--- config.mk ---
export PLATFORM = ihp-sg13g2
export DESIGN_NAME = jtag_host
export DESIGN_NICKNAME = d
export VERILOG_FILES = /design/src/rtl/jtag_pa_pkg.sv /design/src/rtl/jtag_host.sv
export SDC_FILE = /design/constraint.sdc
export NUM_CORES = 1
export LEC_CHECK = 0
export BUFFER_PORTS_ARGS = -buffer_cell sg13g2_buf_2
export CELL_PAD_IN_SITES_DETAIL_PLACEMENT = 0
export CELL_PAD_IN_SITES_GLOBAL_PLACEMENT = 2
export CORE_ASPECT_RATIO = 2
export CORE_UTILIZATION = 40
export CTS_BUF_LIST = sg13g2_buf_4
export DETAILED_ROUTE_END_ITERATION = 6
export PLACE_DENSITY_LB_ADDON = 0.1
export REMOVE_ABC_BUFFERS = 1
export SYNTH_ARGS = -nofsm -noshare
export SYNTH_HDL_FRONTEND = slang
export SYNTH_SLANG_ARGS = --single-unit
export TNS_END_PERCENT = 1
--- constraint.sdc ---
create_clock -name i_clk -period 2.8 [get_ports i_clk]
set_input_delay 0.42 -clock i_clk [delete_from_list [all_inputs] [get_ports i_clk]]
set_output_delay 0.42 -clock i_clk [all_outputs]
set_load 0.01 [all_outputs]
--- src/rtl/jtag_pa_pkg.sv ---
// Shared definitions for the JTAG host: scan width, host states, step counts and scan-step helpers.
// Steps are numbered from 1 within a scan; step 0 is the idle-to-scan handoff cycle.
package jtag_pa;
   localparam int REG_W        = 8;
   localparam int RESET_STEPS  = 5;
   localparam int DR_PRE_STEPS = 3;
   localparam int IR_PRE_STEPS = 4;
   localparam int POST_STEPS   = 2;
   localparam int STEP_W       = $clog2(REG_W + 7);
   localparam int IDX_W        = $clog2(REG_W);

   typedef enum logic [1:0] {RESET_SEQ, IDLE, SCAN} host_state_e;

   // Position inside the shift window; outside [0, REG_W) the step is not a shift step.
   function automatic int shift_idx(input logic is_ir, input logic [STEP_W-1:0] step);
      return int'(step) - 1 - (is_ir ? IR_PRE_STEPS : DR_PRE_STEPS);
   endfunction

   function automatic logic scan_tms(input logic is_ir, input logic [STEP_W-1:0] step);
      int i;
      int k;
      i = int'(step) - 1;
      k = shift_idx(is_ir, step);
      if (k < 0) return is_ir ? (i < 2) : (i == 0);
      if (k < REG_W) return k == REG_W - 1;
      return k == REG_W;
   endfunction

   function automatic logic [STEP_W-1:0] last_step(input logic is_ir);
      return STEP_W'((is_ir ? IR_PRE_STEPS : DR_PRE_STEPS) + REG_W + POST_STEPS);
   endfunction
endpackage

--- src/rtl/jtag_host.sv ---
// JTAG initiator: one IR/DR scan per accepted request, TCK = i_clk/2, TDI/TDO MSB first; o_ready low while scanning.
// Optional active-low TAP reset pin o_trst_n when JTAG_HOST_TRST_EN is defined.
module jtag_host
   import jtag_pa::*;
(
   input  logic             i_clk,
   input  logic             i_rst,
   input  logic             i_valid,
   output logic             o_ready,
   input  logic             i_isIr,
   input  logic [REG_W-1:0] i_data,
   output logic             o_rspValid,
   output logic [REG_W-1:0] o_rspData,
   output logic             o_tck,
   output logic             o_tms,
   output logic             o_tdi,
`ifdef JTAG_HOST_TRST_EN
   output logic             o_trst_n,
`endif
   input  logic             i_tdo
);

   host_state_e       state_q, state_d;
   logic [STEP_W-1:0] step_q, step_d, step_nxt;
   logic              phase_q, phase_d;
   logic              tck_q, tck_d;
   logic              tms_q, tms_d;
   logic              tdi_q, tdi_d;
   logic              ready_q, ready_d;
   logic              rsp_vld_q, rsp_vld_d;
   logic [REG_W-1:0]  rsp_dat_q, rsp_dat_d;
   logic [REG_W-1:0]  cap_q, cap_d;
   logic              is_ir_q, is_ir_d;
   logic [REG_W-1:0]  data_q, data_d;
   int                cur_idx;
   int                nxt_idx;

   always_comb begin
      state_d   = state_q;
      step_d    = step_q;
      phase_d   = phase_q;
      tck_d     = tck_q;
      tms_d     = tms_q;
      tdi_d     = tdi_q;
      ready_d   = ready_q;
      rsp_vld_d = 1'b0;
      rsp_dat_d = rsp_dat_q;
      cap_d     = cap_q;
      is_ir_d   = is_ir_q;
      data_d    = data_q;
      step_nxt  = step_q + STEP_W'(1);
      cur_idx   = shift_idx(is_ir_q, step_q);
      nxt_idx   = shift_idx(is_ir_q, step_nxt);
      case (state_q)
         RESET_SEQ: begin
            phase_d = ~phase_q;
            tck_d   = ~phase_q;
            if (phase_q) begin
               if (step_q == STEP_W'(RESET_STEPS)) begin
                  state_d = IDLE;
                  ready_d = 1'b1;
                  tms_d   = 1'b0;
               end else begin
                  step_d = step_nxt;
                  tms_d  = step_nxt < STEP_W'(RESET_STEPS);
               end
            end
         end
         IDLE: begin
            tck_d = 1'b0;
            tms_d = 1'b0;
            tdi_d = 1'b0;
            // Entering with phase high makes the next edge load step 1's LOW phase.
            if (i_valid && ready_q) begin
               state_d = SCAN;
               ready_d = 1'b0;
               is_ir_d = i_isIr;
               data_d  = i_data;
               step_d  = '0;
               phase_d = 1'b1;
            end
         end
         SCAN: begin
            phase_d = ~phase_q;
            tck_d   = ~phase_q;
            if (!phase_q) begin
               if (cur_idx >= 0 && cur_idx < REG_W) cap_d = {cap_q[REG_W-2:0], i_tdo};
            end else if (step_q == last_step(is_ir_q)) begin
               state_d   = IDLE;
               ready_d   = 1'b1;
               rsp_vld_d = 1'b1;
               rsp_dat_d = cap_q;
               tms_d     = 1'b0;
               tdi_d     = 1'b0;
            end else begin
               step_d = step_nxt;
               tms_d  = scan_tms(is_ir_q, step_nxt);
               tdi_d  = (nxt_idx >= 0 && nxt_idx < REG_W) ? data_q[IDX_W'(REG_W - 1 - nxt_idx)] : 1'b0;
            end
         end
         default: state_d = RESET_SEQ;
      endcase
   end

   always_ff @(posedge i_clk or posedge i_rst) begin
      if (i_rst) begin
         state_q   <= RESET_SEQ;
         step_q    <= '0;
         phase_q   <= 1'b0;
         tck_q     <= 1'b0;
         tms_q     <= 1'b1;
         tdi_q     <= 1'b0;
         ready_q   <= 1'b0;
         rsp_vld_q <= 1'b0;
         rsp_dat_q <= '0;
         cap_q     <= '0;
         is_ir_q   <= 1'b0;
         data_q    <= '0;
      end else begin
         state_q   <= state_d;
         step_q    <= step_d;
         phase_q   <= phase_d;
         tck_q     <= tck_d;
         tms_q     <= tms_d;
         tdi_q     <= tdi_d;
         ready_q   <= ready_d;
         rsp_vld_q <= rsp_vld_d;
         rsp_dat_q <= rsp_dat_d;
         cap_q     <= cap_d;
         is_ir_q   <= is_ir_d;
         data_q    <= data_d;
      end
   end

`ifdef JTAG_HOST_TRST_EN
   logic trst_q, trst_d;

   // Released when the reset sequence moves from its second step into its third.
   assign trst_d = trst_q | (state_q == RESET_SEQ && phase_q && step_q == STEP_W'(1));

   always_ff @(posedge i_clk or posedge i_rst) begin
      if (i_rst) trst_q <= 1'b0;
      else       trst_q <= trst_d;
   end

   assign o_trst_n = trst_q;
`endif

   assign o_ready    = ready_q;
   assign o_rspValid = rsp_vld_q;
   assign o_rspData  = rsp_dat_q;
   assign o_tck      = tck_q;
   assign o_tms      = tms_q;
   assign o_tdi      = tdi_q;

endmodule

==> reports/metrics.yaml, run 1 <==
timing:
  final.setup.tns_ps: 0
  hold_violations: 0
  fin_ws_ps: 1290
  drv_fanout: 0
  setup_viol: 0
  drv_slew: 0
  max_slew.worst_pin.slew_ps: 433
  fmax_mhz: 663
  rsz0062_at_grt: "false"
  slew_headroom_pct: 82.7
  min_period_ps: 1510
  post-route-period-util_pct: 53.9
  fin_worst_skew_ps: 8.40
worst_setup_path:
  worst_setup_path_start_kind: "register"
  required_ps: 2910
  r2r_cells: 6
  worst_path_max_delay_cell: "nand3b_1"
  path_max_fanout: 8
  critPathMaxStageDelay_ps: 380
  endpoint_kind: "register"
  crit_arrival_ps: 1610
  setup.worst_path.class: "reg2reg"
  crit_chain: "buf_1 > nor2b_1 > a21oi_1 > xor2_1 > nand3b_1 > mux2_1"
drt:
  via_per_inst: 6.30
  antenna_left: 0
  drc: 0
  wl_mm: 6.23
  wl_per_cell_um: 27.8
  via_count: 1412
  drtPass1Iterations: 4
  drt-initial-drc-count: 41
clock_tree:
  cts_num_sinks: 37
  htree_levels: 3
  numCtsBuffers: 9
  cts_root_buf: "buf_4"
  cts_hold_buf: 0
  clockBufferDepth: 2
  cts_tree: "done"
  cts_setup_buffers: 0
  clock_latency_ps: 230
  path_clk_slew_ps: 40
  cts-resized-gates: 0
floorplanning:
  taps: 0
  core_mm2: 0.00845
  io_pins: 26
  initial_core_util_pct: 41.7
  dieArea_mm2: 0.0170
  dieWidth_um: 101
  rows: 34
  fp.dieH_um: 168
synth:
  synth_top_area_share_pct: 51.5
  synthTopCellsByCount: "dfrbpq_1 (37), mux2_1 (28), nand2_1 (14)"
  syn_area_mm2: 0.00352
  synthTopCellsByArea: "dfrbpq_1 (51%), mux2_1 (14%), o21ai_1 (3.3%), a21oi_1 (3.1%), nand2_1 (2.9%)"
  synth_ff_type: "dfrbpq_1"
  synth_top_area_cell: "dfrbpq_1"
  synth_cells: 182
  ys_seq_elements: 37
  yosysMostFrequentCell: "dfrbpq_1"
  syn_area_per_cell_um2: 19.4
  yosysUniqueCellTypes: 31
  ys.warnings.count: 1
  synth_seq_area_share_pct: 51.5
finish:
  fill_cells: 537
  num_antenna_cells: 0
  nets: 236
  layout-drive-gt1-share_pct: 17.9
  area_growth_pct: 8.04
pwr:
  comb_power_share_pct: 32.7
  p_sw_share_pct: 28.5
  cellPowerDensity_mw_per_mm2: 509
  p_seq_share_pct: 54.7
  pwr-share-clk_pct: 12.6
  cellLeakagePower_nw: 304
  peakVddDrop_mv: 2.61
  p_switching_uw: 551
  p_int_mw: 1.39
min_path:
  hold_path_class: "reg2reg"
  hold_path_depth: 2
global_routing:
  grt_antenna_before_repair: 0
  grt_util_all_layers_pct: 5.56
  grt_max_degree: 9
  grt_overflow_total: 0
  grt_pass1_vias: 1420
  grt_first_pass_wirelength_mm: 9.89
place:
  io_buffers: 25
  dp_hpwl_mm: 4.98
  place_congestion: 0.486
  pre_cts_slack_ps: 1280
run:
  maxCapViolCount: 0
run_status:
  status: "finished, final reports clean"
cell families after synthesis:
logic type                Yosys count  synth area share, %
AOI/OAI and AO/OA                  37                 10.9
xor gates and xnor gates            2                0.824
buffers and inverters              21                 7.57
DFF                                37                 51.5
muxes                              28                 14.4
and+or+nand+nor                    57                 14.8
flip-flops by register name (all words and copies together), names as in the netlist:
| register | flops |
|---|---|
| o_tms | 1 |
| cap_q | 8 |
| is_ir_q | 1 |
| phase_q | 1 |
| o_tdi | 1 |
| o_rspValid | 1 |
| o_rspData | 8 |
| o_tck | 1 |
| state_q | 2 |
| step_q | 4 |
| o_ready | 1 |
| data_q | 8 |
critical path, delay by kind of cell (launching register included):
| family | cells | cell delay, ps |
|---|---|---|
| xor gates and xnor gates | 1 | 80 |
| AOI/OAI and AO/OA | 1 | 100 |
| DFF | 1 | 250 |
| and+or+nand+nor | 2 | 550 |
| muxes | 1 | 220 |
| buffers and inverters | 1 | 190 |
metrics by stage:
step / std cells / hold WS, ps / power [mW] / area [µm²] / utilization [%]
6_report: 224 / 298 / 1.94 / 3800 / 45.0
5_1_grt: 224 / 324 / 2.07 / 3800 / 45.0
4_1_cts: 224 / 301 / 1.96 / 3800 / 45.0
3_5_place_dp: 212 / 289 / 1.71 / 3660 / 43.3
3_3_place_gp: 212 / 296 / 1.70 / 3660 / 43.3
2_1_floorplan: 169 / 292 / 1.49 / 3300 / -
worst paths after layout:
kind | start | slack, ps | end
setup / recovery | is_ir_q$_DFFE_PP0P_ | 1290 | cap_q[0]$_DFFE_PP0P_
hold / removal | o_tdi$_DFFE_PP0P_ | 300 | o_tdi$_DFFE_PP0P_
setup reg to reg | is_ir_q$_DFFE_PP0P_ | 1290 | cap_q[0]$_DFFE_PP0P_
hold reg to reg | o_tdi$_DFFE_PP0P_ | 300 | o_tdi$_DFFE_PP0P_
max in group asynchronous | i_rst | 1750 | o_tms$_DFFE_PP1P_
min in group asynchronous | i_rst | 530 | data_q[6]$_DFFE_PP0P_
power by group through the flow:
stage / combinational (mW) / clock (mW) / sequential (mW)
global route: 0.707 / 0.279 / 1.08
finish: 0.633 / 0.244 / 1.06
CTS: 0.644 / 0.255 / 1.06
detailed placement: 0.639 / 0 / 1.07
global placement: 0.639 / 0 / 1.07
floorplan: 0.399 / 0 / 1.09
cell usage in the layout, fill, tap and decap left out, types with 3 or more instances in the layout:
cell,instances
nand2_1,14
buf_1,18
buf_4,9
nand3b_1,4
nor2b_1,7
dfrbpq_1,37
nand3_1,10
a21o_1,6
o21ai_1,13
a221oi_1,3
nor2_1,3
a21oi_1,12
nand2b_1,6
inv_1,10
mux2_1,28
buf_2,25
cell type report:
| class | count | area, µm² | share of cell area, % |
|---|---|---|---|
| flip-flops and latches | 37 | 1810 | 47.6 |
| multi-input cells | 124 | 1440 | 37.9 |
| repair buffers | 43 | 357 | 9.39 |
| clock buffers | 9 | 131 | 3.43 |
| inverters | 8 | 45.4 | 1.19 |
| clock inverters | 3 | 16.3 | 0.429 |
per-layer routing:
layer | GRT usage [%] | wire length (µm) | up-vias | share of wire (%)
Metal4 | 0 | 218 | 0 | 3.5
Metal2 | 17.5 | 3870 | 633 | 62
Metal3 | 6.37 | 2130 | 30 | 34
Metal1 | - | - | 749 | -
Metal5 | 0 | 0 | - | 0
(Power assumes the default switching activity.)
==> run 2, diff against run 1 <==
Settings changed: CORE_UTILIZATION 40 to 37.
Clock period 2.8 ns to 1.2 ns, I/O delays scaled along.
==> reports/metrics.yaml, run 2 (synthesis gave the netlist of run 1 again) <==
run_status:
  status: "finished, final reports clean"
pwr:
  cellLeakagePower_nw: 355
  peakVddDrop_mv: 7.68
  cellPowerDensity_mw_per_mm2: 1160
drt:
  antenna_left: 0
  wl_per_cell_um: 27.6
  drc: 0
  via_per_inst: 6.26
  via_count: 1466
  wl_mm: 6.45
  drtPass1Iterations: 4
  drt-initial-drc-count: 66
timing:
  max_slew.worst_pin.slew_ps: 226
  hold_ws_ps: 118
  rsz0062_at_grt: "true"
  min_period_ps: 1130
  hold_violations: 0
  drv_fanout: 0
  slew_headroom_pct: 91.0
  drv_slew: 0
  fin_worst_skew_ps: 6.37
  fmax_mhz: 883
  post-route-period-util_pct: 94.4
  setup_viol: 0
worst_setup_path:
  r2r-start: "state_q[1]$_DFFE_PP0P_"
  crit_chain: "nor2b_2 > nand2_2 > inv_2 > and4_1 > buf_1 > mux2_1"
  crit_family: "simple AND/OR/NAND/NOR gates"
  setup.worst_path.class: "reg2reg"
  startpoint: "state_q[1]$_DFFE_PP0P_"
  required_ps: 1310
  crit_buf_inv: 2
  critPathMaxStageDelay_ps: 240
  path_max_fanout: 6
  worst_setup_path_start_kind: "register"
  worst_path_max_delay_cell: "dfrbpq_1"
  crit_arrival_ps: 1240
  endpoint_kind: "register"
finish:
  nets: 246
  final_cell_mix: "dfrbpq_1 (35), buf_2 (31), mux2_1 (28), buf_1 (16), nand2_1 (14)"
  fill_cells: 574
  mostFrequentLayoutCell: "dfrbpq_1"
  final_area_mm2: 0.00399
  area_growth_pct: 13.4
  stdcell_count: 234
  layout-drive-gt1-share_pct: 23.5
  num_antenna_cells: 0
floorplanning:
  io_pins: 26
  dieWidth_um: 104
  fp.dieH_um: 173
  rows: 36
  taps: 0
  initial_core_util_pct: 37.7
  dieArea_mm2: 0.0180
  core_mm2: 0.00934
global_routing:
  grt_max_degree: 9
  busiest_layer: "Metal2"
  grt_pass1_vias: 1446
  grt_antenna_before_repair: 0
  grt_util_all_layers_pct: 5.50
  metal4_usage_pct: 0.578
  grtUsagemetal3_pct: 6.10
  grt_first_pass_wirelength_mm: 10.2
  grt_overflow_total: 0
  metal2_usage_pct: 16.6
clock_tree:
  cts_setup_buffers: 0
  cts_tree: "done"
  numCtsBuffers: 9
  htree_levels: 3
  cts_num_sinks: 37
  clockBufferDepth: 2
  cts_root_buf: "buf_4"
  path_clk_slew_ps: 40
  clock_latency_ps: 230
  cts_hold_buf: 0
place:
  placed_cell_area_mm2: 0.00384
  dp_cells: 222
  dp_hpwl_mm: 5.18
  io_buffers: 25
  place_congestion: 0.473
run:
  maxCapViolCount: 0
min_path:
  hold_path_class: "in2reg"
  hp-start: "i_isIr"
-- run 2: cell types whose count changed in the layout (fill, tap and decap cells not counted), sizes merged --
cell  before  now
buf       52   62
-- run 2: area by class of cell --
cell class	instances	area (µm²)	area share, %
multi-input cells	124	1450	36.2
flip-flops and latches	37	1820	45.5
clock inverters	3	16.3	0.409
repair buffers	53	539	13.5
inverters	8	45.4	1.14
clock buffers	9	131	3.27
-- run 2: metal layers --
layer   wire length, µm  up-vias
Metal1                -      775
Metal4              487        2
Metal2             3860      627
Metal3             2090       62
Metal5                5        -
-- run 2: final timing paths --
kind	endpoint	slack, ps	depth (start not counted)
worst max register to register	o_rspData[5]$_DFFE_PP0P_	70	6
worst min-delay path	is_ir_q$_DFFE_PP0P_	120	3
max in group asynchronous	data_q[2]$_DFFE_PP0P_	600	3
worst min register to register	o_tdi$_DFFE_PP0P_	300	2
worst max-delay path	o_rspData[5]$_DFFE_PP0P_	70	6
min in group asynchronous	phase_q$_DFFE_PP0P_	310	2
-- run 2: power breakdown --
group	internal [mW]	total, mW	switching, mW
Clock	0.282	0.574	0.291
Sequential	2.26	2.51	0.256
Combinational	0.794	1.55	0.753
Total	3.33	4.63	1.30
-- run 2: what timing repair did --
action | CTS | global route
hold endpoints to repair | 0 | 0
endpoints found under the setup margin | 0 | 14
resized for setup | 0 | 5
-- run 2: tightest hold or removal path, cell delays in order --
cell     delay (ps)
buf_2            60
nand2_1          30
o21ai_1          40
-- run 2: stage by stage --
| stage | util [%] | TNS, ps | worst slack, ps | total power, mW |
|---|---|---|---|---|
| floorplan | - | -605 | -75.6 | 3.48 |
| global placement | 41.1 | 0 | 49.3 | 4.07 |
| detailed placement | 41.1 | 0 | 57.8 | 4.08 |
| CTS | 42.6 | 0 | 44.2 | 4.66 |
| global route | 42.8 | -1.21 | -1.21 | 4.94 |
| finish | 42.8 | 0 | 67.5 | 4.63 |
==> run 3, diff against run 2 <==
Settings changed: CELL_PAD_IN_SITES_DETAIL_PLACEMENT 0 to 1.
==> reports/metrics.yaml, run 3 (synthesis gave the netlist of run 1 again) <==
run_status:
  status: "finished, final reports clean"
floorplanning:
  io_pins: 26
  fp.dieH_um: 173
  initial_core_util_pct: 37.7
  dieArea_mm2: 0.0180
  rows: 36
  taps: 0
  dieWidth_um: 104
  core_mm2: 0.00934
timing:
  post-route-period-util_pct: 94.2
  fin_worst_skew_ps: 6.37
  max_slew.worst_pin.slew_ps: 229
  setup_viol: 0
  fmax_mhz: 884
  drv_fanout: 0
  hold_violations: 0
  hold_ws_ps: 125
  slew_headroom_pct: 90.9
  min_period_ps: 1130
  rsz0062_at_grt: "false"
  drv_slew: 0
global_routing:
  busiest_layer: "Metal2"
  metal4_usage_pct: 0
  grt_max_degree: 9
  grt_antenna_before_repair: 0
  grtUsagemetal3_pct: 6.62
  grt_pass1_vias: 1563
  grt_first_pass_wirelength_mm: 10.9
  metal2_usage_pct: 17.8
  grt_overflow_total: 0
  grt_util_all_layers_pct: 5.78
pwr:
  p_sw_share_pct: 28.6
  peakVddDrop_mv: 5.33
  p_int_mw: 3.34
  pwr-share-clk_pct: 12.3
  cellLeakagePower_nw: 332
  p_seq_share_pct: 53.9
  power.total_mw: 4.68
  cellPowerDensity_mw_per_mm2: 1170
  comb_power_share_pct: 33.9
  p_switching_mw: 1.34
worst_setup_path:
  setup.worst_path.class: "reg2reg"
  r2r-start: "step_q[2]$_DFFE_PP0P_"
  crit_arrival_ps: 1240
  worst_setup_path_start_kind: "register"
  required_ps: 1310
  path_max_fanout: 6
  r2r_end: "step_q[2]$_DFFE_PP0P_"
  endpoint_kind: "register"
  regToRegSetupSlack_ps: 70
  r2r_cells: 6
drt:
  wl_mm: 6.89
  antenna_left: 0
  wl_per_cell_um: 29.4
  via_per_inst: 6.21
  drt-initial-drc-count: 130
  drc: 0
  drtPass1Iterations: 4
  via_count: 1452
finish:
  mostFrequentLayoutCell: "dfrbpq_1"
  layout-drive-gt1-share_pct: 23.5
  num_antenna_cells: 0
  nets: 246
  fill_cells: 657
  final_cell_mix: "dfrbpq_1 (33), buf_2 (29), mux2_1 (28), buf_1 (17), nand2_1 (14)"
  area_growth_pct: 13.5
place:
  io_buffers: 25
  dp_hpwl_mm: 5.50
  place_congestion: 0.473
min_path:
  worstHoldEndpoint: "is_ir_q$_DFFE_PP0P_"
  hold_path_class: "in2reg"
  hold_path_depth: 3
  hp-start: "i_isIr"
clock_tree:
  htree_levels: 3
  cts_root_buf: "buf_4"
  cts_tree: "done"
  numCtsBuffers: 9
  path_clk_slew_ps: 40
  cts_num_sinks: 37
  clock_latency_ps: 230
  cts_hold_buf: 0
  clockBufferDepth: 2
run:
  maxCapViolCount: 0
run 3: timing repair:
item / 4_1_cts / 5_1_grt
resized for setup: 0 / 6
setup buffers: 0 / 0
setup endpoints to repair: 0 / 14
run 3: worst max-delay path, cell delays in order (launching register included):
cell and delay, ps:
dfrbpq_1 230, buf_1 150, nand3_1 120, o21ai_1 140
a21oi_2 90, nor2_1 150, a21o_1 140
run 3: metrics by stage:
stage          instances  util [%]  setup TNS, ps  setup slack (ps)  area (µm²)
6_report             234      42.8              0              69.2        4000
4_1_cts              234      42.6              0              40.5        3980
3_5_place_dp         222      41.1              0              54.1        3840
3_3_place_gp         222      41.1              0              49.3        3840
5_1_grt              234      42.8              0              8.30        4000
2_1_floorplan        169         -           -605             -75.6        3300
run 3: how the worst max path moves through the flow:
stage	start	end	slack (ps)
6_report	step_q[2]$_DFFE_PP0P_	step_q[2]$_DFFE_PP0P_	70
5_1_grt	step_q[1]$_DFFE_PP0P_	step_q[2]$_DFFE_PP0P_	8
4_1_cts	state_q[1]$_DFFE_PP0P_	o_rspData[6]$_DFFE_PP0P_	40
3_5_place_dp	state_q[1]$_DFFE_PP0P_	o_rspData[6]$_DFFE_PP0P_	50
3_3_place_gp	step_q[0]$_DFFE_PP0P_	step_q[1]$_DFFE_PP0P_	50
2_1_floorplan	step_q[1]$_DFFE_PP0P_	cap_q[0]$_DFFE_PP0P_	-80
run 3: metal layers:
layer	share of wire [%]	vias to the layer above	routed length, µm
Metal4	3.0	0	207
Metal3	33	35	2270
Metal5	0	-	0
Metal2	64	654	4410
Metal1	-	763	-
run 3: power groups by stage:
| stage | Clock, mW | Combinational [mW] | Sequential [mW] |
|---|---|---|---|
| finish | 0.574 | 1.58 | 2.52 |
| global route | 0.651 | 1.75 | 2.58 |
| CTS | 0.593 | 1.58 | 2.52 |
| detailed placement | 0 | 1.57 | 2.54 |
| global placement | 0 | 1.55 | 2.52 |
| floorplan | 0 | 0.930 | 2.55 |
run 3: layout make-up:
type / count / area (µm²) / area share (%)
repair buffers: 53 / 543 / 13.6
inverters: 8 / 45.4 / 1.13
multi-input cells: 124 / 1440 / 36.1
flip-flops and latches: 37 / 1820 / 45.5
clock inverters: 3 / 16.3 / 0.409
clock buffers: 9 / 131 / 3.27
